[src/rtl/fib_seq_responder.sv]
// fib_seq_responder: ready/done handshake responder computing fib(x) mod 2^RESULT_WIDTH
module fib_seq_responder #(
    parameter int ARG_WIDTH    = 8,
    parameter int RESULT_WIDTH = 8
) (
    input  logic                    CLOCK_50,
    input  logic                    RESET_N,
    input  logic                    ready,
    input  logic [ARG_WIDTH-1:0]    x,
    output logic                    done,
    output logic [RESULT_WIDTH-1:0] result,
    output logic                    busy
);
    typedef enum logic [1:0] {IDLE, RUN, DONE} state_t;
    state_t                  r_state;
    logic [ARG_WIDTH-1:0]    r_cnt;
    logic [RESULT_WIDTH-1:0] r_a;
    logic [RESULT_WIDTH-1:0] r_b;
    logic [RESULT_WIDTH-1:0] r_result;
    logic                    r_done;
    logic                    r_busy;
    assign done   = r_done;
    assign result = r_result;
    assign busy   = r_busy;
    // Handshake FSM and Fibonacci iteration; every output is a register
    always_ff @(posedge CLOCK_50 or negedge RESET_N) begin
        if (!RESET_N) begin
            r_state  <= IDLE;
            r_cnt    <= '0;
            r_a      <= '0;
            r_b      <= '0;
            r_result <= '0;
            r_done   <= 1'b0;
            r_busy   <= 1'b0;
        end else begin
            case (r_state)
                IDLE: if (ready) begin
                    r_cnt   <= x;
                    r_a     <= '0;
                    r_b     <= RESULT_WIDTH'(1);
                    r_busy  <= 1'b1;
                    r_state <= RUN;
                end
                RUN: if (!ready) begin
                    r_busy  <= 1'b0;
                    r_state <= IDLE;
                end else if (r_cnt == '0) begin
                    r_result <= r_a;
                    r_done   <= 1'b1;
                    r_busy   <= 1'b0;
                    r_state  <= DONE;
                end else begin
                    r_a   <= r_b;
                    r_b   <= r_a + r_b;
                    r_cnt <= r_cnt - 1'b1;
                end
                DONE: if (!ready) begin
                    r_done  <= 1'b0;
                    r_state <= IDLE;
                end
                default: r_state <= IDLE;
            endcase
        end
    end
endmodule

[config.mk]
export PLATFORM = ihp-sg13g2
export DESIGN_NAME = fib_seq_responder
export DESIGN_NICKNAME = d
export VERILOG_FILES = /design/src/rtl/fib_seq_responder.sv
export SDC_FILE = /design/constraint.sdc
export NUM_CORES = 1
export LEC_CHECK = 0
export ABC_AREA = 1
export ABC_CLOCK_PERIOD_IN_PS = 1600
export BUFFER_PORTS_ARGS = -buffer_cell sg13g2_buf_1
export CAP_MARGIN = 20
export CORE_MARGIN = 20
export CORE_UTILIZATION = 40
export DETAILED_ROUTE_END_ITERATION = 10
export PLACE_DENSITY = 0.59
export SETUP_SLACK_MARGIN = 0.02
export SLEW_MARGIN = 20
export SYNTH_ARGS = -nofsm -noshare
export SYNTH_HDL_FRONTEND = slang
export SYNTH_SLANG_ARGS = --single-unit
[constraint.sdc]
create_clock -name CLOCK_50 -period 1.6 [get_ports CLOCK_50]
set_input_delay 0.16 -clock CLOCK_50 [delete_from_list [all_inputs] [get_ports CLOCK_50]]
set_output_delay 0.16 -clock CLOCK_50 [all_outputs]
set_load 0.005 [all_outputs]
==> results.py <==
metrics = {
    "yosys": {
        "syn-num-nets": 212,
        "yosys_warnings": 1,
        "synth_cells": 201,
        "yosysSeqAreaShare": 0.552,
        "yosysTopAreaCell": "dfrbpq_1",
        "synth_area_um2": 3200,
        "syn_avg_cell_area_um2": 15.9,
        "synthTopCellsByArea": "dfrbpq_1 (55%), o21ai_1 (9.6%), nand2_1 (9.5%)",
        "synth-seq-cells": 36,
        "synth_top_area_share": 0.552,
        "ys_types": 21,
    },
    "final_layout": {
        "multiInputGateArea_um2": 1260,
        "seq_area_um2": 1770,
        "final_core_util": 0.485,
        "nFillCells": 464,
        "mostFrequentLayoutCells": "nand2_1 (41), dfrbpq_1 (35), o21ai_1 (34), buf_1 (34), inv_1 (26)",
        "n_antenna_cell": 0,
        "fin_nets": 255,
        "drive_above_1_share": 0.0935,
        "layout_commonest_cell": "nand2_1",
        "syn2layout_area_growth_pct": 12.1,
    },
    "setup_path": {
        "cp.buffers_inverters": 4,
        "endpoint_kind": "flip-flop",
        "crit_path_frequent_cell": "nand2_2",
        "cp-start-kind": "flip-flop",
        "crit_chain": "nor2_2 -> nand2_2 -> nor2_2 -> inv_1 -> nor3_2 -> nand2_2 -> nor2_2 -> inv_1 -> nand2_2 -> nand2_2 -> buf_4 -> buf_2 -> o21ai_1",
        "slowest_stage": "dfrbpq_1",
        "max_stage_delay_ns": 0.21,
        "cp_max_fo": 8,
        "critPathKind": "flip-flop to flip-flop",
        "crit_required_ns": 1.69,
        "cpLargestDelayFamily": "simple AND/OR/NAND/NOR gates",
        "cp.arrival_ns": 1.50,
    },
    "die": {
        "rows": 22,
        "io_pins": 21,
        "die-area_um2": 16700,
        "initial_utilization": 0.433,
        "dieHeight_um": 129,
        "placeableCoreArea_um2": 7380,
        "die_x_um": 129,
        "tap_cells": 0,
    },
    "sta": {
        "worstMarginPinSlew_ns": 0.231,
        "final-setup-viol-count": 0,
        "fmax_mhz": 707,
        "slew_viol_final": 0,
        "tns_ns": 0,
        "finalCritPeriodShare": 0.884,
        "drv_fanout": 0,
        "slew_headroom": 0.908,
        "period_minus_slack_ns": 1.41,
        "skew_ns": 0.00467,
        "hold_viol": 0,
        "grt_setup_unrepaired": "no",
    },
    "clock_network": {
        "cts_made_buffers": 9,
        "ctsRootBufferMaster": "buf_4",
        "cts_hold_buf": 0,
        "cts_tree": "done",
        "cts.clk_slew.worst_paths_ns": 0.04,
        "clkLatencyLatePin_ns": 0.22,
        "clock_path_buffers": 2,
        "htree_levels": 3,
        "clock_sinks": 36,
    },
    "detailed_routing": {
        "vias": 1356,
        "wl_metal4_um": 4,
        "ant_nets": 0,
        "metal3_length_um": 2390,
        "wl_um": 5070,
        "post-route-drc-count": 0,
        "avgViaCountPerCell": 5.51,
        "metal2_length_um": 2680,
        "drt_iter0_markers": 97,
        "drtPass1Iterations": 4,
        "post_drt_wl_per_cell_um": 20.6,
    },
    "pwr": {
        "ir_drop_mv": 4.21,
        "p_clk_frac": 0.174,
        "switching_share": 0.232,
        "power_density_nw_per_um2": 677,
        "combPwrFrac": 0.167,
        "p_leak_uw": 0.246,
        "pwr-share-seq": 0.659,
        "intPower_uw": 1860,
        "switchingPower_uw": 562,
    },
    "global_routing": {
        "grt_pass1_wl_um": 8220,
        "metal4_usage": 0,
        "grt.total_usage": 0.0459,
        "grt_max_degree": 9,
        "use_metal3": 0.0788,
        "overflow": 0,
        "grt_use_metal2": 0.108,
        "grt_antenna_before_repair": 0,
        "grt_pass1_vias": 1402,
        "grt.busiest_layer": "Metal2",
    },
    "worst_hold_path": {
        "min_path_type": "input port to flip-flop",
    },
    "placement": {
        "dp_hpwl_um": 3860,
        "numPortBuffers": 20,
        "routabilityCongestion": 0.496,
    },
    "outcome": {
        "status": "finished clean",
    },
    "flow_run": {
        "maxCapViolCount": 0,
    },
}
-- cells in the mapped netlist (all sizes together) --
| cell type | instances |
|---|---|
| a21o | 1 |
| a21oi | 15 |
| a22oi | 2 |
| and3 | 1 |
| buf | 5 |
| dfrbpq | 36 |
| inv | 23 |
| mux2 | 5 |
| nand2 | 46 |
| nand3 | 5 |
| nand3b | 1 |
| nor2 | 18 |
| nor2b | 2 |
| nor3 | 1 |
| o21ai | 34 |
| xnor2 | 1 |
| xor2 | 5 |
-- metrics by stage --
stage,std cells,worst slack (ns),power [µW],cell area (µm²),hold slack [ns]
after floorplan,201,0.338,1890,3200,0.257
after global placement,232,0.222,2010,3420,0.276
after detailed placement,232,0.200,2010,3420,0.281
after CTS,245,0.174,2440,3570,0.111
after global routing,246,0.0367,2560,3580,0.104
final,246,0.186,2430,3580,0.123
-- state kept, by name, indices dropped and copies added, names as in the netlist --
| signal | cells |
|---|---|
| busy | 1 |
| done | 1 |
| r_a | 8 |
| r_b | 8 |
| r_cnt | 8 |
| r_state | 2 |
| result | 8 |
-- power groups by stage --
stage | clock, µW | sequential, µW | combinational [µW]
finish | 423 | 1600 | 406
global route | 474 | 1620 | 465
detailed placement | 0 | 1610 | 402
global placement | 0 | 1610 | 402
CTS | 437 | 1600 | 405
floorplan | 0 | 1590 | 308
-- worst reg2reg max path, delay by kind of cell, from the launching register on --
family          cells  stage delay [ns]
compound gates      1             0.09
buf+inv             4             0.37
flops               1             0.21
simple gates        8             0.62
-- cells by family (layout without fill, tap and decap cells) --
logic type / count (synthesis) / in the layout / synth area share
AO/OA/AOI/OAI: 52 / 52 / 0.150
XOR/XNOR: 6 / 6 / 0.0272
buffers and inverters: 28 / 73 / 0.0568
flip-flops: 36 / 36 / 0.552
multiplexers: 5 / 5 / 0.0284
AND/OR/NAND/NOR: 74 / 74 / 0.186
-- worst paths after layout --
check / startpoint / endpoint / slack, ns / depth (start not counted)
worst min-delay path: ready / r_state[1] / 0.12 / 3
max in group asynchronous: RESET_N / r_cnt[0] / 0.95 / 3
min in group asynchronous: RESET_N / r_b[1] / 0.26 / 1
worst max register to register: r_cnt[0] / r_a[1] / 0.19 / 13
worst max-delay path: r_cnt[0] / r_a[1] / 0.19 / 13
worst min register to register: result[7] / result[7] / 0.29 / 2
-- layout make-up --
class,instances,share of cell area
clock buffer,9,0.0365
clock inverter,4,0.00608
inverter,23,0.0365
multi-input combinational,137,0.350
sequential,36,0.493
timing repair buffer,37,0.0780
-- what timing repair did --
action	in CTS	in global routing
endpoints found under the setup margin	0	1
setup buffers	0	1
resized for setup	0	2
-- routing by layer --
| layer | share of wire | up-vias |
|---|---|---|
| Metal5 | 0 | - |
| Metal4 | 0.00079 | 0 |
| Metal3 | 0.47 | 4 |
| Metal2 | 0.53 | 581 |
| Metal1 | - | 771 |
No activity file was read; power rests on OpenSTA's default activity.
